The PDK used here is ASAP7 with modified .lib files: the timing, capacitance and power values were changed, while the .lef, .gds and wire RC files are unchanged. All results below are for the modified .lib, and differ from what the original PDK gives.

[config.mk]
export PLATFORM = asap7
export DESIGN_NAME = seg_scan_driver
export DESIGN_NICKNAME = d
export VERILOG_FILES = /design/src/rtl/seg_scan_driver.sv
export SDC_FILE = /design/constraint.sdc
export NUM_CORES = 1
export LEC_CHECK = 0
export ABC_AREA = 1
export BC_NLDM_LIB_FILES = /design/modified/asap7sc7p5t_AO_RVT_FF_nldm_211120.lib /design/modified/asap7sc7p5t_INVBUF_RVT_FF_nldm_220122.lib /design/modified/asap7sc7p5t_OA_RVT_FF_nldm_211120.lib /design/modified/asap7sc7p5t_SIMPLE_RVT_FF_nldm_211120.lib /design/modified/asap7sc7p5t_SEQ_RVT_FF_nldm_220123.lib
export BUFFER_PORTS_ARGS = -buffer_cell BUFx4_ASAP7_75t_R
export CELL_PAD_IN_SITES_DETAIL_PLACEMENT = 0
export CELL_PAD_IN_SITES_GLOBAL_PLACEMENT = 1
export CORE_AREA = 1 1 6.9 12.8
export CORNER = BC
export DETAILED_ROUTE_END_ITERATION = 16
export DIE_AREA = 0 0 7.9 13.8
export GPL_TIMING_DRIVEN = 0
export HOLD_SLACK_MARGIN = 15.0
export PLACE_DENSITY = 0.83
export SLEW_MARGIN = 0
export SYNTH_ARGS = -nofsm -noshare
export SYNTH_HDL_FRONTEND = slang
export SYNTH_SLANG_ARGS = --single-unit
[constraint.sdc]
# times in ps, capacitances in fF
create_clock -name clk -period 260 [get_ports clk]
set_input_delay 0 -clock clk [delete_from_list [all_inputs] [get_ports clk]]
set_output_delay 0 -clock clk [all_outputs]
set_load 1 [all_outputs]
[src/rtl/seg_scan_driver.sv]
// seg_scan_driver
//   Time-multiplexed scan controller for an 8-digit seven-segment display.
//   It steps a 3-bit digit select to an external 8:1 digit mux. It decodes the
//   returned 4-bit value to segments. It drives one-hot anodes, and every
//   digit slot starts with a blank phase in which all anodes are off.
//
//   Optional feature: define SCAN_LZB_EN to enable leading-zero blanking.
//
//   Parameters
//     CLK_DIV    clk cycles per digit slot (>= 4)
//     BLANK_CYC  anode-off cycles at the start of each slot (1 <= BLANK_CYC < CLK_DIV)
//     ACTIVE_LOW 1: an_o/seg_o/dp_o active-low, 0: active-high
//
//   Ports
//     clk       system clock
//     rst       asynchronous active-high reset
//     en        scan enable
//     dig_mask  per-digit display enable (bit n = digit n)
//     dp_i      per-digit decimal point request
//     data_i    digit value returned combinationally by the mux for sel_o
//     sel_o     digit select to the mux, scans 7 down to 0
//     an_o      digit anodes, one-hot when active
//     seg_o     segments, bit0=a .. bit6=g
//     dp_o      decimal point segment
//     frame_o   one-cycle pulse when sel_o reloads 7 after 0
module seg_scan_driver #(
   parameter int CLK_DIV    = 50000,
   parameter int BLANK_CYC  = 16,
   parameter bit ACTIVE_LOW = 1'b1
) (
   input  logic       clk,
   input  logic       rst,
   input  logic       en,
   input  logic [7:0] dig_mask,
   input  logic [7:0] dp_i,
   input  logic [3:0] data_i,
   output logic [2:0] sel_o,
   output logic [7:0] an_o,
   output logic [6:0] seg_o,
   output logic       dp_o,
   output logic       frame_o
);

   localparam int CW = $clog2(CLK_DIV);

   // Inactive ("off") levels for the display pins.
   localparam logic [7:0] AN_OFF  = {8{ACTIVE_LOW}};
   localparam logic [6:0] SEG_OFF = {7{ACTIVE_LOW}};
   localparam logic       DP_OFF  = ACTIVE_LOW;

   logic [CW-1:0] cnt_q, cnt_d;
   logic [2:0]    sel_q, sel_d;
   logic          frame_q, frame_d;
   logic [7:0]    an_q, an_d;
   logic [6:0]    seg_q, seg_d;
   logic          dp_q, dp_d;

   logic          wrap;
   logic          blank;
   logic [7:0]    sel_onehot;
   logic [6:0]    seg_raw;

   assign wrap = (cnt_q == CW'(CLK_DIV - 1));

   generate
      for (genvar gi = 0; gi < 8; gi++) begin : g_onehot
         assign sel_onehot[gi] = (sel_q == 3'(gi));
      end
   endgenerate

   // Hex to segments, active-high, bit6..bit0 = g..a.
   always_comb begin
      seg_raw = 7'h00;
      case (data_i)
         4'h0: seg_raw = 7'h3F;
         4'h1: seg_raw = 7'h06;
         4'h2: seg_raw = 7'h5B;
         4'h3: seg_raw = 7'h4F;
         4'h4: seg_raw = 7'h66;
         4'h5: seg_raw = 7'h6D;
         4'h6: seg_raw = 7'h7D;
         4'h7: seg_raw = 7'h07;
         4'h8: seg_raw = 7'h7F;
         4'h9: seg_raw = 7'h6F;
         4'hA: seg_raw = 7'h77;
         4'hB: seg_raw = 7'h7C;
         4'hC: seg_raw = 7'h39;
         4'hD: seg_raw = 7'h5E;
         4'hE: seg_raw = 7'h79;
         default: seg_raw = 7'h71;
      endcase
   end

`ifdef SCAN_LZB_EN
   // lz_q: every digit scanned so far in this frame was zero.
   // lzb_q: blank decision for the current slot, taken at cnt==0. It is only
   // consulted once cnt>=BLANK_CYC>=1, so it is always up to date by then.
   logic lz_q, lz_d;
   logic lzb_q, lzb_d;

   always_comb begin
      lz_d  = lz_q;
      lzb_d = lzb_q;
      if (en) begin
         if (cnt_q == '0) begin
            lzb_d = lz_q && (data_i == 4'h0) && (sel_q != 3'd0);
            lz_d  = lz_q && (data_i == 4'h0);
         end
         if (wrap && sel_q == 3'd0) begin
            lz_d = 1'b1;
         end
      end
   end

   always_ff @(posedge clk or posedge rst) begin
      if (rst) begin
         lz_q  <= 1'b1;
         lzb_q <= 1'b0;
      end else begin
         lz_q  <= lz_d;
         lzb_q <= lzb_d;
      end
   end

   assign blank = lzb_q;
`else
   assign blank = 1'b0;
`endif

   always_comb begin
      cnt_d   = cnt_q;
      sel_d   = sel_q;
      frame_d = 1'b0;
      an_d    = AN_OFF;
      seg_d   = SEG_OFF;
      dp_d    = DP_OFF;
      if (en) begin
         if (wrap) begin
            cnt_d   = '0;
            sel_d   = sel_q - 3'd1;       // 0 wraps to 7
            frame_d = (sel_q == 3'd0);
         end else begin
            cnt_d = cnt_q + CW'(1);
         end
         seg_d = seg_raw ^ {7{ACTIVE_LOW}};
         dp_d  = dp_i[sel_q] ^ ACTIVE_LOW;
         // The anode registers alongside the segments for the same sel_q.
         // The blank phase covers the cycle in which seg_o still shows the
         // previous digit.
         if (cnt_q >= CW'(BLANK_CYC) && dig_mask[sel_q] && !blank) begin
            an_d = sel_onehot ^ {8{ACTIVE_LOW}};
         end
      end else begin
         cnt_d = '0;
      end
   end

   always_ff @(posedge clk or posedge rst) begin
      if (rst) begin
         cnt_q   <= '0;
         sel_q   <= 3'd7;
         frame_q <= 1'b0;
         an_q    <= AN_OFF;
         seg_q   <= SEG_OFF;
         dp_q    <= DP_OFF;
      end else begin
         cnt_q   <= cnt_d;
         sel_q   <= sel_d;
         frame_q <= frame_d;
         an_q    <= an_d;
         seg_q   <= seg_d;
         dp_q    <= dp_d;
      end
   end

   assign sel_o   = sel_q;
   assign an_o    = an_q;
   assign seg_o   = seg_q;
   assign dp_o    = dp_q;
   assign frame_o = frame_q;

endmodule

[asap7_excerpts/config.mk]
# From asap7/config.mk (excerpt)
# The design's config.mk overrides what is set with ?=.
export DONT_USE_CELLS          = *x1p*_ASAP7* *xp*_ASAP7*
export DONT_USE_CELLS          += SDF* ICG*
export MIN_ROUTING_LAYER       ?= M2
export MIN_CLK_ROUTING_LAYER   ?= M4
export MAX_ROUTING_LAYER       ?= M7
[asap7_excerpts/tech.lef]
# From asap7/lef/asap7_tech_1x_201209.lef (excerpt)
LAYER M1
  TYPE ROUTING ;
  DIRECTION VERTICAL ;
  PITCH 0.036 ;
  WIDTH 0.018 ;
END M1
LAYER M2
  TYPE ROUTING ;
  DIRECTION HORIZONTAL ;
  WIDTH 0.018 ;
  PITCH 0.045 0.036 ;
END M2
LAYER M3
  TYPE ROUTING ;
  DIRECTION VERTICAL ;
  PITCH 0.036 ;
  WIDTH 0.018 ;
END M3
LAYER M4
  TYPE ROUTING ;
  DIRECTION HORIZONTAL ;
  PITCH 0.048 ;
  WIDTH 0.024 ;
END M4
LAYER M5
  TYPE ROUTING ;
  DIRECTION VERTICAL ;
  PITCH 0.048 ;
  WIDTH 0.024 ;
END M5
LAYER M6
  TYPE ROUTING ;
  DIRECTION HORIZONTAL ;
  PITCH 0.064 ;
  WIDTH 0.032 ;
END M6
LAYER M7
  TYPE ROUTING ;
  DIRECTION VERTICAL ;
  PITCH 0.064 ;
  WIDTH 0.032 ;
  TYPE ROUTING ;
  DIRECTION VERTICAL ;
END M7
# From asap7/lef/asap7sc7p5t_28_R_1x_220121a.lef (excerpt)
SITE asap7sc7p5t
  CLASS CORE ;
  SIZE 0.054 BY 0.270 ;
END asap7sc7p5t
[asap7_excerpts/setRC.tcl]
# From asap7/setRC.tcl (excerpt)
# kohm/um and fF/um, for estimates until the routed wires are extracted.
set_layer_rc -layer M2 -resistance 4.62311E-02 -capacitance 1.84542E-01
set_layer_rc -layer M3 -resistance 3.63251E-02 -capacitance 1.53955E-01
set_layer_rc -layer M4 -resistance 2.03083E-02 -capacitance 1.89434E-01
set_layer_rc -layer M5 -resistance 1.93005E-02 -capacitance 1.71593E-01
set_layer_rc -layer M6 -resistance 1.18619E-02 -capacitance 1.76146E-01
set_layer_rc -layer M7 -resistance 1.25311E-02 -capacitance 1.47030E-01
set_wire_rc -signal -resistance 3.23151E-02 -capacitance 1.73323E-01
set_wire_rc -clock -resistance 5.13971E-02 -capacitance 1.44549E-01
[asap7_excerpts/modified/cells.lib]
/* modified .lib: these are not the original PDK's values */
/* Excerpt of the modified library that the flow read. Cells: for some kinds of gate, the type with
   the most instances after synthesis of the first run. Some cells of the worst setup path after
   layout of the first run are included. Some of that path's arcs have their delay table, with only
   the index points near the path's slews and loads. The other tables are samples, cut to their
   first index points. All files have the units and conditions of the first. Everything else is left
   out. */
/* /design/modified/asap7sc7p5t_AO_RVT_FF_nldm_211120.lib (modified) */
library (asap7sc7p5t_AO_RVT_FF_nldm_211120) {
  delay_model : table_lookup;
  capacitive_load_unit (1,ff);
  leakage_power_unit : "1pW";
  time_unit : "1ps";
  voltage_unit : "1V";
  input_threshold_pct_fall : 50;
  input_threshold_pct_rise : 50;
  nom_voltage : 0.77;
  output_threshold_pct_fall : 50;
  output_threshold_pct_rise : 50;
  slew_lower_threshold_pct_fall : 10;
  slew_lower_threshold_pct_rise : 10;
  slew_upper_threshold_pct_fall : 90;
  slew_upper_threshold_pct_rise : 90;
  lu_table_template (delay_template_7x7_x1) {
    variable_1 : input_net_transition;
    variable_2 : total_output_net_capacitance;
  }
  cell (AOI21x1_ASAP7_75t_R) {
    area : 0.11664;
    leakage_power () {
      value : 109.878;
    }
    pin (Y) {
      direction : output;
      function : "(!A1 * !B) + (!A2 * !B)";
      timing () {
        related_pin : "A1";
        timing_sense : negative_unate;
        timing_type : combinational;
        cell_fall (delay_template_7x7_x1) {
          index_1 ("10, 20");
          index_2 ("0.72, 1.44");
          values ( \
            "7.84403, 9.43363", \
            "9.7873, 11.9107" \
          );
        }
      }
      timing () {
        related_pin : "A2";
        timing_sense : negative_unate;
        timing_type : combinational;
        cell_fall (delay_template_7x7_x1) {
          index_1 ("5, 10, 20");
          index_2 ("0.72, 1.44");
          values ( \
            "6.16411, 7.68858", \
            "7.06771, 8.6828", \
            "8.42214, 10.2478" \
          );
        }
      }
    }
    pin (A1) {
      direction : input;
      capacitance : 1.09102;
    }
    pin (A2) {
      direction : input;
      capacitance : 0.958998;
    }
    pin (B) {
      direction : input;
      capacitance : 1.09263;
    }
  }
}
/* /design/modified/asap7sc7p5t_INVBUF_RVT_FF_nldm_220122.lib (modified) */
library (asap7sc7p5t_INVBUF_RVT_FF_nldm_211120) {
  lu_table_template (delay_template_7x7_x1) {
    variable_1 : input_net_transition;
    variable_2 : total_output_net_capacitance;
  }
  power_lut_template (power_template_7x7_x1) {
    variable_1 : input_transition_time;
    variable_2 : total_output_net_capacitance;
  }
  cell (BUFx2_ASAP7_75t_R) {
    area : 0.0729;
    pin (Y) {
      direction : output;
      function : "A";
      timing () {
        related_pin : "A";
        timing_sense : positive_unate;
        timing_type : combinational;
        cell_fall (delay_template_7x7_x1) {
          index_1 ("10, 20");
          index_2 ("1.44, 2.88");
          values ( \
            "19.9939, 22.936", \
            "24.1509, 27.1046" \
          );
        }
      }
    }
    pin (A) {
      direction : input;
      capacitance : 0.640517;
    }
  }
  cell (BUFx6f_ASAP7_75t_R) {
    area : 0.1458;
    leakage_power () {
      value : 255.711;
    }
    pin (Y) {
      direction : output;
      function : "A";
    }
    pin (A) {
      direction : input;
      capacitance : 1.47981;
    }
  }
  cell (INVx1_ASAP7_75t_R) {
    area : 0.04374;
    leakage_power () {
      value : 35.2255;
    }
    pin (Y) {
      direction : output;
      function : "!A";
      timing () {
        related_pin : "A";
        timing_sense : negative_unate;
        timing_type : combinational;
        cell_rise (delay_template_7x7_x1) {
          index_1 ("5, 10");
          index_2 ("0.72, 1.44, 2.88");
          values ( \
            "4.42733, 6.11076, 9.4072", \
            "5.68724, 7.54427, 10.8259" \
          );
        }
      }
      internal_power () {
        related_pin : "A";
        rise_power (power_template_7x7_x1) {
          index_1 ("5, 10, 20");
          index_2 ("0.72, 1.44");
          values ( \
            "0.23261, 0.239567", \
            "0.223963, 0.22815", \
            "0.226984, 0.22862" \
          );
        }
      }
    }
    pin (A) {
      direction : input;
      capacitance : 0.526461;
    }
  }
}
/* /design/modified/asap7sc7p5t_OA_RVT_FF_nldm_211120.lib (modified) */
library (asap7sc7p5t_OA_RVT_FF_nldm_211120) {
  lu_table_template (delay_template_7x7_x1) {
    variable_1 : input_net_transition;
    variable_2 : total_output_net_capacitance;
  }
  cell (OA21x2_ASAP7_75t_R) {
    area : 0.10206;
    leakage_power () {
      value : 152.727;
    }
    pin (Y) {
      direction : output;
      function : "(A1 * B) + (A2 * B)";
    }
    pin (A1) {
      direction : input;
      capacitance : 0.568888;
    }
    pin (A2) {
      direction : input;
      capacitance : 0.596611;
    }
    pin (B) {
      direction : input;
      capacitance : 0.585415;
    }
  }
  cell (OAI21x1_ASAP7_75t_R) {
    area : 0.11664;
    pin (Y) {
      direction : output;
      function : "(!A1 * !A2) + (!B)";
      timing () {
        related_pin : "A2";
        timing_sense : negative_unate;
        timing_type : combinational;
        cell_rise (delay_template_7x7_x1) {
          index_1 ("5, 10, 20");
          index_2 ("0.72, 1.44");
          values ( \
            "8.46096, 10.5454", \
            "9.7646, 11.8787", \
            "11.7908, 14.2056" \
          );
        }
      }
    }
    pin (A1) {
      direction : input;
      capacitance : 1.14007;
    }
    pin (A2) {
      direction : input;
      capacitance : 0.992606;
    }
    pin (B) {
      direction : input;
      capacitance : 1.26858;
    }
  }
}
/* /design/modified/asap7sc7p5t_SIMPLE_RVT_FF_nldm_211120.lib (modified) */
library (asap7sc7p5t_SIMPLE_RVT_FF_nldm_250407) {
  lu_table_template (delay_template_7x7) {
    variable_1 : input_net_transition;
    variable_2 : total_output_net_capacitance;
  }
  power_lut_template (power_template_7x7) {
    variable_1 : input_transition_time;
    variable_2 : total_output_net_capacitance;
  }
  cell (AND3x1_ASAP7_75t_R) {
    area : 0.08748;
    cell_leakage_power : 47.7169;
    leakage_power () {
      value : 47.7169;
    }
    pin (Y) {
      direction : output;
      function : "(A * B * C)";
      timing () {
        related_pin : "A";
        timing_sense : positive_unate;
        timing_type : combinational;
        cell_rise (delay_template_7x7) {
          index_1 ("5, 10, 20");
          index_2 ("0.72, 1.44");
          values ( \
            "13.6292, 15.8443", \
            "14.7158, 16.9186", \
            "16.8696, 19.0839" \
          );
        }
      }
    }
    pin (A) {
      direction : input;
      capacitance : 0.640256;
    }
    pin (B) {
      direction : input;
      capacitance : 0.600198;
    }
    pin (C) {
      direction : input;
      capacitance : 0.632509;
    }
  }
  cell (NAND2x1_ASAP7_75t_R) {
    area : 0.08748;
    cell_leakage_power : 66.4507;
    leakage_power () {
      value : 66.4507;
    }
    pin (Y) {
      direction : output;
      function : "(!A) + (!B)";
    }
    pin (A) {
      direction : input;
      capacitance : 0.981872;
    }
    pin (B) {
      direction : input;
      capacitance : 0.9833;
    }
  }
  cell (NAND3x1_ASAP7_75t_R) {
    area : 0.16038;
    pin (Y) {
      direction : output;
      function : "(!A) + (!B) + (!C)";
      timing () {
        related_pin : "A";
        timing_sense : negative_unate;
        timing_type : combinational;
        cell_rise (delay_template_7x7) {
          index_1 ("5, 10, 20");
          index_2 ("0.72, 1.44");
          values ( \
            "8.41294, 10.9584", \
            "10.3002, 12.7845", \
            "13.2064, 16.3629" \
          );
        }
      }
    }
    pin (A) {
      direction : input;
      capacitance : 1.29282;
    }
    pin (B) {
      direction : input;
      capacitance : 1.25758;
    }
    pin (C) {
      direction : input;
      capacitance : 1.2134;
    }
  }
  cell (NOR2x1_ASAP7_75t_R) {
    area : 0.08748;
    cell_leakage_power : 45.4142;
    leakage_power () {
      value : 45.4142;
    }
    pin (Y) {
      direction : output;
      function : "(!A * !B)";
      timing () {
        related_pin : "A";
        timing_sense : negative_unate;
        timing_type : combinational;
        cell_rise (delay_template_7x7) {
          index_1 ("5, 10, 20");
          index_2 ("0.72, 1.44, 2.88");
          values ( \
            "6.86443, 8.7756, 12.5136", \
            "8.09743, 10.0696, 13.8263", \
            "9.68593, 12.0373, 16.2116" \
          );
        }
      }
      internal_power () {
        related_pin : "B";
        rise_power (power_template_7x7) {
          index_1 ("5, 10, 20");
          index_2 ("0.72, 1.44");
          values ( \
            "1.04317, 1.06728", \
            "1.01637, 1.03636", \
            "1.01163, 1.02177" \
          );
        }
      }
    }
    pin (A) {
      direction : input;
      capacitance : 0.926024;
    }
    pin (B) {
      direction : input;
      capacitance : 0.938561;
    }
  }
  cell (OR2x2_ASAP7_75t_R) {
    area : 0.08748;
    cell_leakage_power : 128.159;
    leakage_power () {
      value : 128.159;
    }
    pin (Y) {
      direction : output;
      function : "(A) + (B)";
      timing () {
        related_pin : "A";
        timing_sense : positive_unate;
        timing_type : combinational;
        cell_rise (delay_template_7x7) {
          index_1 ("5, 10");
          index_2 ("1.44, 2.88, 5.76");
          values ( \
            "17.4261, 20.2996, 25.3651", \
            "19.3302, 22.1962, 27.2711" \
          );
        }
      }
    }
    pin (A) {
      direction : input;
      capacitance : 0.419107;
    }
    pin (B) {
      direction : input;
      capacitance : 0.417591;
    }
  }
  cell (TIEHIx1_ASAP7_75t_R) {
    area : 0.04374;
    cell_leakage_power : 0.864846;
    leakage_power () {
      value : 0.864846;
    }
    pin (H) {
      direction : output;
      function : "1";
    }
  }
}
/* /design/modified/asap7sc7p5t_SEQ_RVT_FF_nldm_220123.lib (modified) */
library (asap7sc7p5t_SEQ_RVT_FF_nldm_220123) {
  lu_table_template (delay_template_7x7) {
    variable_1 : input_net_transition;
    variable_2 : total_output_net_capacitance;
  }
  power_lut_template (passive_power_template_7x1) {
    variable_1 : input_transition_time;
  }
  cell (DFFASRHQNx1_ASAP7_75t_R) {
    area : 0.37908;
    leakage_power () {
      value : 230.712;
    }
    pin (QN) {
      direction : output;
      function : "IQN";
      timing () {
        related_pin : "CLK";
        timing_sense : non_unate;
        timing_type : rising_edge;
        cell_fall (delay_template_7x7) {
          index_1 ("10, 20, 40");
          index_2 ("1.44, 2.88, 5.76");
          values ( \
            "41.9779, 48.2945, 57.9249", \
            "44.7739, 51.0991, 60.73", \
            "48.9207, 55.2367, 64.8754" \
          );
        }
      }
    }
    pin (CLK) {
      direction : input;
      capacitance : 0.427679;
      internal_power () {
        when : "(!D * !RESETN * !SETN * !QN)";
        rise_power (passive_power_template_7x1) {
          index_1 ("5, 10, 20");
          values ( \
            "0.4014, 0.395592, 0.389966" \
          );
        }
      }
    }
    pin (D) {
      direction : input;
      capacitance : 0.529915;
    }
    pin (RESETN) {
      direction : input;
      capacitance : 0.682473;
    }
    pin (SETN) {
      direction : input;
      capacitance : 0.989791;
    }
    ff (IQN,IQNN) {
      clear : "!SETN";
      clocked_on : "CLK";
      next_state : "!D";
      preset : "!RESETN";
    }
  }
}
The following results are with the modified .lib, not the original.
## Word level (Yosys, flattened, before mapping)

Memories as Yosys holds them, arrays and structs flattened.
Index checks and enable logic that the tools add are counted.

| cells by class | value |
|---|---|
| add/sub/neg operators | 2 |
| multipliers | 0 |
| divide/modulo/power cells | 0 |
| $lt $le $gt $ge | 2 |
| equality and inequality tests | 8 |
| shifts and indexed selects | 0 |
| mux-type cells | 12 |
| bitwise gates (word level) | 3 |
| reduce and logical (&&, ||, !) cells | 3 |

Operators by type and width:

| cell | number |
|---|---|
| two-way mux 16 bit | 2 |
| adder 16 x 1 -> 16 bit, second input constant | 1 |
| equality test 16 bit, second input constant | 1 |
| >= comparator 16 x 5 -> 1 bit, second input constant | 1 |
| two-way mux 8 bit | 2 |
| equality test 3 bit, second input constant | 4 |
| NOT 8 bit | 1 |
| two-way mux 7 bit | 1 |
| NOT 7 bit | 1 |
| binary-select mux 1 bit (select 3 bit) | 2 |
| equality test 3 x 2 -> 1 bit, second input constant | 2 |
| two-way mux 1 bit | 5 |
| < comparator 3 x 4 -> 1 bit, second input constant | 1 |
| equality test 3 x 1 -> 1 bit, second input constant | 1 |
| logical NOT 3 bit | 1 |
| subtractor 3 x 1 -> 3 bit, second input constant | 1 |
| AND reduction 2 bit | 1 |
| logical AND 1 bit | 1 |
| NOT 1 bit | 1 |

| storage, ports and cells | value |
|---|---|
| register bits | 36 |
| bits in latches | 0 |
| memory bits (writable) | 0 |
| ROM bits | 112 |
| output and inout port bits | 20 |
| memories | 1 |

Memory list:

| memory | words | bits a word | rd ports | clocked after Yosys merged registers in | write ports | line | source |
|---|---|---|---|---|---|---|---|
| (name not given) | 16 | 7 | 1 | 0 | 0 | 74 | `case (data_i)` |

## Depth between registers and ports, before layout

Gate-level depths: netlist of the first run.

| depth | value |
|---|---|
| depth after elaboration | 5 |
| depth in mapped cells | 8 |
| mapped depth without buffers | 7 |

## Worst setup path after synthesis of the first run

Ideal clock, no wire load.

| path | value |
|---|---|
| path type | register -> register |
| start | register cnt_q[12] |
| end | register cnt_q[14] |
| library setup time | 14.9 ps |
| arrival | 156.0 ps |
| required time | 245.1 ps |
| path slack | 89.1 ps |
| cell stages (with the launch flop) | 8 |
| clock period less this slack | 170.9 ps |
| cell sequence | DFFASRHQNx1 > NAND2x1 > NOR3x1 > NAND2x1 > NOR2x2 > NOR2x1 > NAND2x1 > NOR2x1 |

| on the way | value |
|---|---|
| cells in the longest elaborated chain, start to end | 3 |
| elaborated cells on any way between the ends | 4 |
| those cells by class | 1 x add/sub; 1 x eq/ne; 2 x mux |

RTL lines:

| element | line | source |
|---|---|---|
| from (decl) | 51 | `logic [CW-1:0] cnt_q, cnt_d;` |
| from (signal assigned) | 167 | `cnt_q <= cnt_d;` |
| adder 16 x 1 -> 16 bit / equality test 16 bit (equally long branches) | 143, 63 |  |
| two-way mux 16 bit (*) | 138 | `if (wrap) begin` |
| two-way mux 16 bit (*) | 137 | `if (en) begin` |
| named net cnt_d[14] | 51 |  |

The timed path passes the listed nets; every way through them passes the cells marked *.
A chain may end at the register's enable or synchronous reset.

## Final worst setup path of the first run

| path | value |
|---|---|
| start | register sel_q[0], in the netlist sel_o[0] |
| end | register an_q[1], in the netlist an_o[1] |

| on the way | value |
|---|---|
| cells in the longest elaborated chain, start to end | 5 |
| elaborated cells on any way between the ends | 7 |
| those cells by class | 1 x eq/ne; 4 x mux; 1 x bitwise; 1 x reduce/logical |

RTL lines:

| element | line | source |
|---|---|---|
| from (decl) | 52 | `logic [2:0] sel_q, sel_d;` |
| from (signal assigned) | 168 | `sel_q <= sel_d;` |
| binary-select mux 1 bit (select 3 bit) | 150 | `if (cnt_q >= CW'(BLANK_CYC) && dig_mask[sel_q] && !blank) begin` |
| two-way mux 1 bit (not written as such) | 150 |  |
| logical AND 1 bit | 150 |  |
| two-way mux 8 bit (*) | 150 |  |
| two-way mux 8 bit (*) | 137 |  |
| named net an_d[1] | 54 | `logic [7:0] an_q, an_d;` |
| to (signal assigned) | 170 | `an_q <= an_d;` |
| to (decl) | 54 |  |

The timed path passes the listed nets; every way through them passes the cells marked *. The select of a mux whose other input is x is not followed.

## The excerpt's cells in the synthesized netlist of the first run

Cells by type:

| library cell | number | area of all instances (µm²) |
|---|---|---|
| INVx1 | 49 | 2.143 |
| DFFASRHQNx1 | 36 | 13.647 |
| NOR2x1 | 31 | 2.712 |
| NAND2x1 | 18 | 1.575 |
| AOI21x1 | 16 | 1.866 |
| AND3x1 | 14 | 1.225 |
| NAND3x1 | 9 | 1.443 |
| OA21x2 | 7 | 0.714 |
| OAI21x1 | 5 | 0.583 |
| BUFx6f | 2 | 0.292 |
| BUFx2 | 2 | 0.146 |
| OR2x2 | 1 | 0.087 |
| TIEHIx1 | 1 | 0.044 |
| other types (10) | 51 | 5.220 |
| all cells | 242 | 31.697 |

## Slew, load and delay along the final worst setup path of the first run

Extracted parasitics: loads include the wires, and delays are computed at the effective capacitance, not at the whole load.

| launch | value |
|---|---|
| path type | register -> register |
| clock arrival at the launching flip-flop | 55.8 ps |

Arcs:

| library cell | pins | edges | wire delay to the input (ps) | input transition (ps) | output load (fF) | cell delay (ps) | arrival at the output (ps) |
|---|---|---|---|---|---|---|---|
| DFFASRHQNx1 | CLK -> QN | rise -> fall | 0.0 | 20.2 | 2.64 | 50.0 | 105.7 |
| BUFx6f | A -> Y | fall -> fall | 0.2 | 26.0 | 9.51 | 27.6 | 133.6 |
| NAND2x1 | A -> Y | fall -> rise | 1.2 | 17.5 | 1.13 | 15.2 | 149.9 |
| AOI21x1 | A1 -> Y | rise -> fall | 0.1 | 16.4 | 0.80 | 9.3 | 159.3 |
| BUFx2 | A -> Y | fall -> fall | 0.1 | 10.9 | 1.14 | 19.7 | 179.1 |
| OAI21x1 | A2 -> Y | fall -> rise | 0.1 | 8.3 | 0.73 | 9.3 | 188.5 |
| BUFx2 | A -> Y | rise -> rise | 0.1 | 13.2 | 1.15 | 19.6 | 208.2 |
| AOI21x1 | A2 -> Y | rise -> fall | 0.1 | 9.0 | 0.77 | 7.0 | 215.3 |
| BUFx2 | A -> Y | fall -> fall | 0.1 | 10.6 | 1.67 | 20.6 | 236.0 |
| BUFx6f | A -> Y | fall -> fall | 0.2 | 10.2 | 11.43 | 22.8 | 259.0 |
| NAND3x1 | A -> Y | fall -> rise | 1.1 | 18.9 | 0.74 | 13.0 | 273.0 |
| BUFx2 | A -> Y | rise -> rise | 0.1 | 18.6 | 0.73 | 20.7 | 293.8 |

| at the end point | value |
|---|---|
| arrival | 293.9 ps |
| required time | 303.7 ps |
| path slack | 9.8 ps |

The following results are with the modified .lib, not the original.
==> results of run 1 <==
final cells by class:
type | count | share of cell area [%]
Clock buffer | 6 | 1.44
Tap cell | 86 | 5.76
Clock inverter | 2 | 0.268
Timing Repair Buffer | 80 | 16.2
Buffer | 6 | 1.41
Sequential cell | 36 | 31.3
Tie cell | 36 | 3.62
Inverter | 52 | 5.32
Multi-Input combinational cell | 147 | 34.6
worst register-to-register path, stage by stage (launching register included):
cell	delay (ps)
DFFASRHQNx1	50
BUFx6f	28
NAND2x1	16
AOI21x1	9
BUFx2	20
OAI21x1	9
BUFx2	20
AOI21x1	7
BUFx2	21
BUFx6f	23
NAND3x1	14
BUFx2	21
synthesized netlist by cell type:
master / number
BUFx3: 2
NAND2x1: 18
AO22x1: 4
TIEHIx1: 1
AOI22x1: 1
NOR2x2: 1
BUFx6f: 2
OA21x2: 7
AND2x2: 13
INVx1: 49
AND3x1: 14
NAND3x1: 9
OR2x2: 1
NOR2x1: 31
BUFx2: 2
AND4x1: 10
AOI21x1: 16
INVx2: 3
DFFASRHQNx1: 36
OAI21x1: 5
AO21x1: 11
NOR3x1: 4
AO221x1: 2
layout by cell type (no fill, tap or decap):
cell type | netlist | final
BUFx6f | 2 | 2
AND3x1 | 14 | 14
OAI21x1 | 5 | 5
AOI21x1 | 16 | 16
INVx1 | 49 | 50
AO221x1 | 2 | 2
AO22x1 | 4 | 4
TIEHIx1 | 1 | 36
BUFx4 | 0 | 47
AND4x1 | 10 | 10
BUFx2 | 2 | 40
DFFASRHQNx1 | 36 | 36
BUFx3 | 2 | 2
NOR3x1 | 4 | 4
NOR2x1 | 31 | 31
INVx2 | 3 | 3
INVx3 | 0 | 1
AND2x2 | 13 | 13
BUFx4f | 0 | 1
NOR2x2 | 1 | 1
OA21x2 | 7 | 7
OR2x2 | 1 | 1
NAND2x1 | 18 | 18
AO21x1 | 11 | 11
NAND3x1 | 9 | 9
AOI22x1 | 1 | 1
where the power goes:
group	switching, mW	internal (mW)
logic	0.0318	0.0414
clock network	0.0638	0.0614
registers	0.00191	0.185
total	0.0975	0.288
stage by stage:
step | setup WS [ps] | power [mW] | std cells | hold slack, ps
6_report | 9.81 | 0.385 | 451 | 19.1
3_5_place_dp | 72.1 | 0.254 | 405 | 32.6
2_1_floorplan | 89.1 | 0.229 | 277 | 3.22
3_3_place_gp | 73.7 | 0.254 | 405 | 32.8
5_1_grt | 3.55 | 0.398 | 451 | 17.7
4_1_cts | 11.0 | 0.388 | 451 | 17.8
repair_timing:
action,in CTS,in global routing
endpoints found under the setup margin,0,0
endpoints found under the hold margin,49,0
hold buffers,38,0
cell families (layout without fill, tap and decap cells):
kind of cell           after synthesis  count (layout)
other                                1              36
buffers and inverters               58             146
flip-flops                          36              36
AO/OA/AOI/OAI                       46              46
AND/OR/NAND/NOR                    101             101
per-layer routing:
layer  vias to the layer above  share of wire (%)
M5                           0                4.8
M6                           0                  0
M2                        1284                 28
M1                         976                  -
M3                          84                 60
M4                          24                7.3
M7                           -                  0
registers in the layout (all words and copies together) (netlist names):
name,cells
cnt_q,16
an_o,8
seg_o,7
sel_o,3
dp_o,1
frame_o,1
how the worst max path moves through the flow:
stage,from,to,slack [ps],cells past startpoint
after detailed placement,cnt_q[12],cnt_q[14],72,7
after global routing,sel_o[0],an_o[1],4,11
final,sel_o[0],an_o[1],10,11
after global placement,cnt_q[12],cnt_q[14],74,7
after CTS,sel_o[0],an_o[1],11,11
after floorplan,cnt_q[12],cnt_q[14],89,7
==> run metrics, run 1 <==
Syn Area/Cell 0.131 um2; M4 WL ~44 um; area leader, netlist DFFASRHQNx1; library cells used by synthesis 23; sequential fraction of the synthesis area approximately 43%; IO Port Bufs 42; grt total ovfl 0; Worst Max-Slew Pin Slew 201 ps; fillers 395; layer with the highest usage M3; gpl congestion ~0.52; CTS max path bufs 2; share of cells above drive strength 1 32.3%; DRC violations left 0; Critical-path top delay cell DFFASRHQNx1; total setup buffers inserted after CTS 0; post_cts resized 0; multi-input combinational cell area about 15 um2; DR vias/cell around 5.3; crit end category flip-flop; WL per Instance 1.33 um; XOR/XNOR share of the synthesized area 0%; CTS Buf Count 5; Horiz. Die Dim 7.90 um; WL M3 359 um; Synth-to-Final Area Change 37.4%; Synth area leaders DFFASRHQNx1, NOR2x1, INVx1; fin crit share about 96%; CTS tree done; complex-gate fraction of the synthesized area 16.1%; crit path cell chain BUFx6f, NAND2x1, AOI21x1, BUFx2, OAI21x1, BUFx2, AOI21x1, BUFx2, BUFx6f, NAND3x1, BUFx2; H-tree depth 2; post-route ant nets 0; die area 109 um2; antenna fix cells 0; hold path startpoint dp_i[2]; CP Launch Type flip-flop; height of the die between 10 and 15 um; dpl cell area approximately 40 um2; Post-DP HPWL 471 um; simple-gate portion of the synthesized area 31.5%; final net count 387; status completed; count of final setup violators 0; initial detailed-routing violation count 19; M4 usage in global routing 2.41%; clk sinks 36; Total Routing Usage GR approximately 7.4%; Vias ~2,400; CP bufs+invs 6; Final min period around 250 ps; worst-path maximum fanout 10; Design Area, Final 43.5 um2; CP top delay family buffers and inverters; Pre-Repair DR Iteration Count 4; f_max roughly 4000 MHz; M3 Use GR between 15 and 20%; wl on M2 166 um; Starting Density 46.8%; R2R cell count 11; Crit Path Category flip-flop to flip-flop; drt total wl 600 um; final hold violation count 0; largest net degree at the start of global routing 37; Post-Syn Area 31.7 um2; vias in the first global route 2,425; M2 usage 11.5%; Worst-path clk slew 20 ps; max-cap viol count 0; total area of sequential cells 13.6 um2; RSZ-0062 raised after global routing no; Leakage 24.5 nW; Power Density 8850 nW/um2; Clock Skews between 3 and 4 ps; Placeable Area 67.7 um2; Adder-Cell Fraction of Synth Area 0%; maximum VDD drop 5630 uV; Final Util 64.3%; worst reg2reg setup slack 10 ps; largest family of logic cells by synthesized area simple AND/OR/NAND/NOR gates; Worst R2R Start sel_o[0]; Slew HR between 30% and 40%; CTS Root Cell BUFx4; Yosys Warn Count 1; Hold Crit Endpoint dp_o; Synth Instances approximately 240; worst-skew pair later-pin latency 56 ps; Yosys top cell area share 43.1%; TNS Setup 0 ps; IO Count 43; first-pass GRT wire length 1020 um; Critical Path AT 294 ps; most used cell, CP BUFx2; reg2reg end an_o[1]; cell row count 43; Max Slew Vio Count 0; hold-critical path depth 6; Crit path largest cell delay approximately 50 ps; Synth Register Bits 36; HP Class primary input to flip-flop; worst endpoint required time 304 ps
Power figures use the tool's default switching activity.
==> run 2: changes to the inputs <==
REMOVE_ABC_BUFFERS = 1   (was unset)
The following results are with the modified .lib, not the original.
==> run 2 against run 1 <==
Sequential share of layout area rose by 0.35 points. Register-to-register slack gained 16 ps. Clock skew up 0.26 ps. Die area is the same. Fmax grew 6.8%. Via count is 1.1% lower. First-iteration DRC count grew to 3.0 times the previous value. Non-clock buffer count fell by 5. Total power fell by 0.58%.
==> run metrics, run 2 (synthesis gave the netlist of run 1 again) <==
Clock Skews 3.41 ps; DRC violations left 0; worst-path maximum fanout 8; count of final setup violators 0; crit path from sel_o[0]; grt total ovfl 0; share of cells above drive strength 1 31.4%; WL per Instance 1.37 um; Horiz. Die Dim slightly below 8 um; Post-DP HPWL 462 um; worst endpoint required time 304 ps; CTS Buf Count 5; gpl congestion about 0.55; Worst R2R Start sel_o[0]; Final Util a little under two thirds; fillers 401; Starting Density a little under half; CTS max path bufs 2; max-cap viol count 0; final net count around 380; Final min period 234 ps; worst-skew pair later-pin latency 56 ps; most frequent cells in the layout INVx1, BUFx4, DFFASRHQNx1, TIEHIx1, BUFx2; HP Class primary input to asynchronous set/reset pin; Synth-to-Final Area Change 35.8%; Total Routing Usage GR 7.41%; WP depth 9; DR vias/cell 5.25; Power Density 8900 nW/um2; crit end category flip-flop; cell row count 43; largest net degree at the start of global routing 37; IO Port Bufs 42; Placeable Area 67.7 um2; CTS tree done; Worst Max-Slew Pin Slew 207 ps; Slew HR 35.3%; antenna fix cells 0; max FFs per register 16; setup ws final 25.8 ps; Crit Path Category flip-flop to flip-flop; die area 109 um2; initial detailed-routing violation count 57; crit path cell chain INVx2, NAND2x1, AOI21x1, BUFx2, OAI21x1, BUFx2, AOI21x1, NAND3x1, BUFx2; CP top delay family buffers and inverters; CTS Root Cell BUFx4; status completed; worst slack, placed 58.1 ps; post_cts resized 0; Critical-path top delay cell DFFASRHQNx1; Pre-Repair DR Iteration Count 4; final hold violation count 0; Crit path largest cell delay slightly above 60 ps; Vias 2,341; CP bufs+invs 4; f_max 4270 MHz; fin crit share 90.1%; Worst-path clk slew 20 ps; maximum VDD drop roughly 7000 uV; RSZ-0062 raised after global routing no; commonest non-fill, non-tap cell in the layout INVx1; clk sinks 36; TNS Setup 0 ps; H-tree depth 2; Critical Path AT 279 ps; Max Slew Vio Count 0; worst reg2reg setup slack 26 ps; Leakage 24.0 nW; IO Count 43; R2R cell count 9; vias in the first global route 2,440; most used cell, CP BUFx2; reg2reg end an_o[1]; post-route ant nets 0; height of the die 13.8 um; end point of the critical path an_o[1]; Biggest register cnt_q; CP Launch Type flip-flop; first-pass GRT wire length approximately 1000 um; drt total wl 612 um
## run 2: changes by cell type in the layout (fill, tap and decap cells not counted), sizes merged
cell	previous run	this run
BUF	92	87
## run 2: timing repair
| item | 4_1_cts | 5_1_grt |
|---|---|---|
| hold endpoints to repair | 40 | 0 |
| setup endpoints to repair | 0 | 1 |
| hold buffers | 35 | 0 |
| setup buffers | 0 | 4 |
## run 2: cell type report
class                           count  area, um2  area share, %
Clock buffer                        6      0.627           1.46
Clock inverter                      2      0.117          0.271
Inverter                           52       2.32           5.38
Multi-Input combinational cell    147       15.1           35.0
Sequential cell                    36       13.6           31.7
Tap cell                           86       2.51           5.82
Tie cell                           36       1.57           3.66
Timing Repair Buffer               81       7.19           16.7
## run 2: layer usage
layer	GRT usage [%]	wire (um)
M7	0	0
M6	0	0
M5	3.47	31
M4	2.41	47
M3	18.8	370
M2	10.4	162
## run 2: worst min-delay path by stage
stage	end	slack, ps
after floorplan	seg_o[2]	-6
after global placement	seg_o[3]	27
final	cnt_q[14]	12
after global routing	seg_o[1]	19
after detailed placement	seg_o[3]	28
after CTS	seg_o[1]	16
## run 2: stage by stage
stage               cells  hold slack (ps)  instance area (um2)  total power, mW
global placement      399             27.4                 39.4            0.254
global route          446             18.6                 43.1            0.396
CTS                   442             16.4                 42.7            0.386
finish                446             12.2                 43.1            0.383
floorplan             271            -5.83                 32.6            0.228
detailed placement    399             27.9                 39.4            0.254
## run 2: power by group
part           switching [mW]  internal (mW)
clock                  0.0628         0.0614
combinational          0.0317         0.0402
sequential            0.00198          0.185
total                  0.0965          0.287
## run 2: tightest hold or removal path: cells and delay by family
family	cells	cell delay (ps)
buf+inv	3	101
==> run 3: changes to the inputs <==
CELL_PAD_IN_SITES_DETAIL_PLACEMENT = unset   (was 0)
CELL_PAD_IN_SITES_GLOBAL_PLACEMENT = unset   (was 1)
CORE_AREA = 1 1 6.4 11.8   (was 1 1 6.9 12.8)
DIE_AREA = 0 0 7.4 12.8   (was 0 0 7.9 13.8)
PLACE_DENSITY = 0.79   (was 0.83)
The following results are with the modified .lib, not the original.
==> run 3 against run 2 <==
Setup slack worse by 14 ps. Non-clock buffer count is 1 higher. Clock power is 16% lower. Design area is 0.74% lower. Die area is 13% lower. First-iteration DRC count is 5.3% higher. Sequential share of layout area is 0.24 points higher. Utilization is 12 points higher. Hold slack better by 4.7 ps. Clock-buffer cell count stayed put. Sequential power hardly changed. Critical endpoint unchanged. Largest power group unchanged.
==> run metrics, run 3 (synthesis gave the netlist of run 1 again) <==
Final Total Pwr ~0.36 mW; count of final setup violators 0; Finished Layout Cells ~440; Max Slew Vio Count 0; Worst-path clk slew 30 ps; clk sinks 36; TNS Setup 0 ps; worst slack, placed approximately 59 ps; fin crit share 95.6%; Clock Skews a little under 4 ps; Total Routing Usage GR 8.30%; Critical-path top delay cell DFFASRHQNx1; IO Port Bufs between 40 and 50; IO Count 43; DRC violations left 0; Power Density 8520 nW/um2; crit end category flip-flop; CTS Buf Count 5; CP Launch Type flip-flop; crit path cell chain INVx2, NAND2x1, AOI21x1, BUFx2, OAI21x1, BUFx2, AOI21x1, NAND3x1, BUFx2; CTS tree done; multi-input combinational cell area 15.1 um2; max-cap viol count 0; cell row count 39; die area 94.7 um2; grt total ovfl 0; worst-skew pair later-pin latency about 53 ps; CTS max path bufs 2; max FFs per register 16; Pre-Repair DR Iteration Count 4; DR vias/cell 5.45; worst-path maximum fanout 8; height of the die around 13 um; post-route ant nets 0; final net count approximately 380; HP Class primary input to asynchronous set/reset pin; f_max 4020 MHz; Crit path largest cell delay 68 ps; Post-DP HPWL 441 um; fillers 311; Leakage about 24 nW; Horiz. Die Dim 7.40 um; worst endpoint required time 300 ps; most used cell, CP BUFx2; RSZ-0062 raised after global routing no; # placed instances 391; Biggest register cnt_q; total area of sequential cells 13.6 um2; CTS Root Cell BUFx2; final hold violation count 0; Worst Max-Slew Pin Slew 200 ps; Placeable Area 56.3 um2; drt total wl 597 um; maximum VDD drop 6080 uV; share of cells above drive strength 1 31.6%; Crit Path Category flip-flop to flip-flop; status completed; initial detailed-routing violation count 60; antenna fix cells 0; post_cts resized 0; gpl congestion 0.531; commonest non-fill, non-tap cell in the layout INVx1; largest net degree at the start of global routing 37; most frequent cells in the layout INVx1, BUFx2, BUFx4; WL per Instance 1.36 um; Starting Density about 56%; setup ws final 11.3 ps; Final min period between 200 and 250 ps; H-tree depth 2; Critical Path AT roughly 290 ps; Vias ~2,400; worst reg2reg setup slack 11 ps; Synth-to-Final Area Change 34.8%; vias in the first global route 2,382; Slew HR 37.3%; first-pass GRT wire length slightly below 1000 um
## run 3: changes by cell type in the layout (fill, tap and decap cells not counted)
cell   previous run  this run
BUFx2            35        42
BUFx3             4         3
BUFx4            47        42
## run 3: what timing repair did
action | in CTS | in global routing
endpoints found under the hold margin | 40 | 0
setup buffers | 0 | 3
setup endpoints to repair | 0 | 1
hold buffers | 37 | 0
## run 3: worst max-delay path, delay by kind of cell (launching register included)
family | cells | cell delay (ps)
AOI/OAI and AO/OA | 3 | 47
DFF | 1 | 68
and+or+nand+nor | 2 | 35
buffers and inverters | 4 | 81
## run 3: worst paths after layout
check	endpoint	cells past startpoint	startpoint
worst min register to register	cnt_q[5]	1	cnt_q[5]
worst min-delay path	cnt_q[1]	3	rst
worst max-delay path	an_o[1]	9	sel_o[0]
min in group clk	seg_o[0]	6	data_i[0]
worst max register to register	an_o[1]	9	sel_o[0]
max in group asynchronous	sel_o[0]	3	rst
## run 3: layout make-up
cell class	count	area share (%)
Tap cell	78	5.32
Sequential cell	36	31.9
Inverter	52	5.42
Clock inverter	2	0.273
Clock buffer	6	1.13
Timing Repair Buffer	82	17.0
Tie cell	36	3.68
Multi-Input combinational cell	147	35.3
## run 3: stage by stage
stage          cell area [um2]  hold slack, ps  util, %
2_1_floorplan             32.6           -5.83        -
3_3_place_gp              39.2            27.8     69.6
3_5_place_dp              39.2            28.0     69.6
4_1_cts                   42.5            16.3     75.4
5_1_grt                   42.7            17.6     75.9
6_report                  42.7            16.9     75.9
## run 3: where the power goes
group | internal, mW | switching [mW] | total [mW]
clock network | 0.0409 | 0.0635 | 0.104
registers | 0.185 | 0.00197 | 0.187
logic | 0.0411 | 0.0320 | 0.0731
total | 0.267 | 0.0975 | 0.364
## run 3: metal layers
metal  routed length, um  vias to the layer above  global-route usage, %
M1                     -                      968                      -
M2                   170                     1297                   12.7
M3                   358                       98                   20.3
M4                    42                       30                   2.96
M5                    25                        0                   3.42
M6                     0                        0                      0
M7                     0                        -                      0
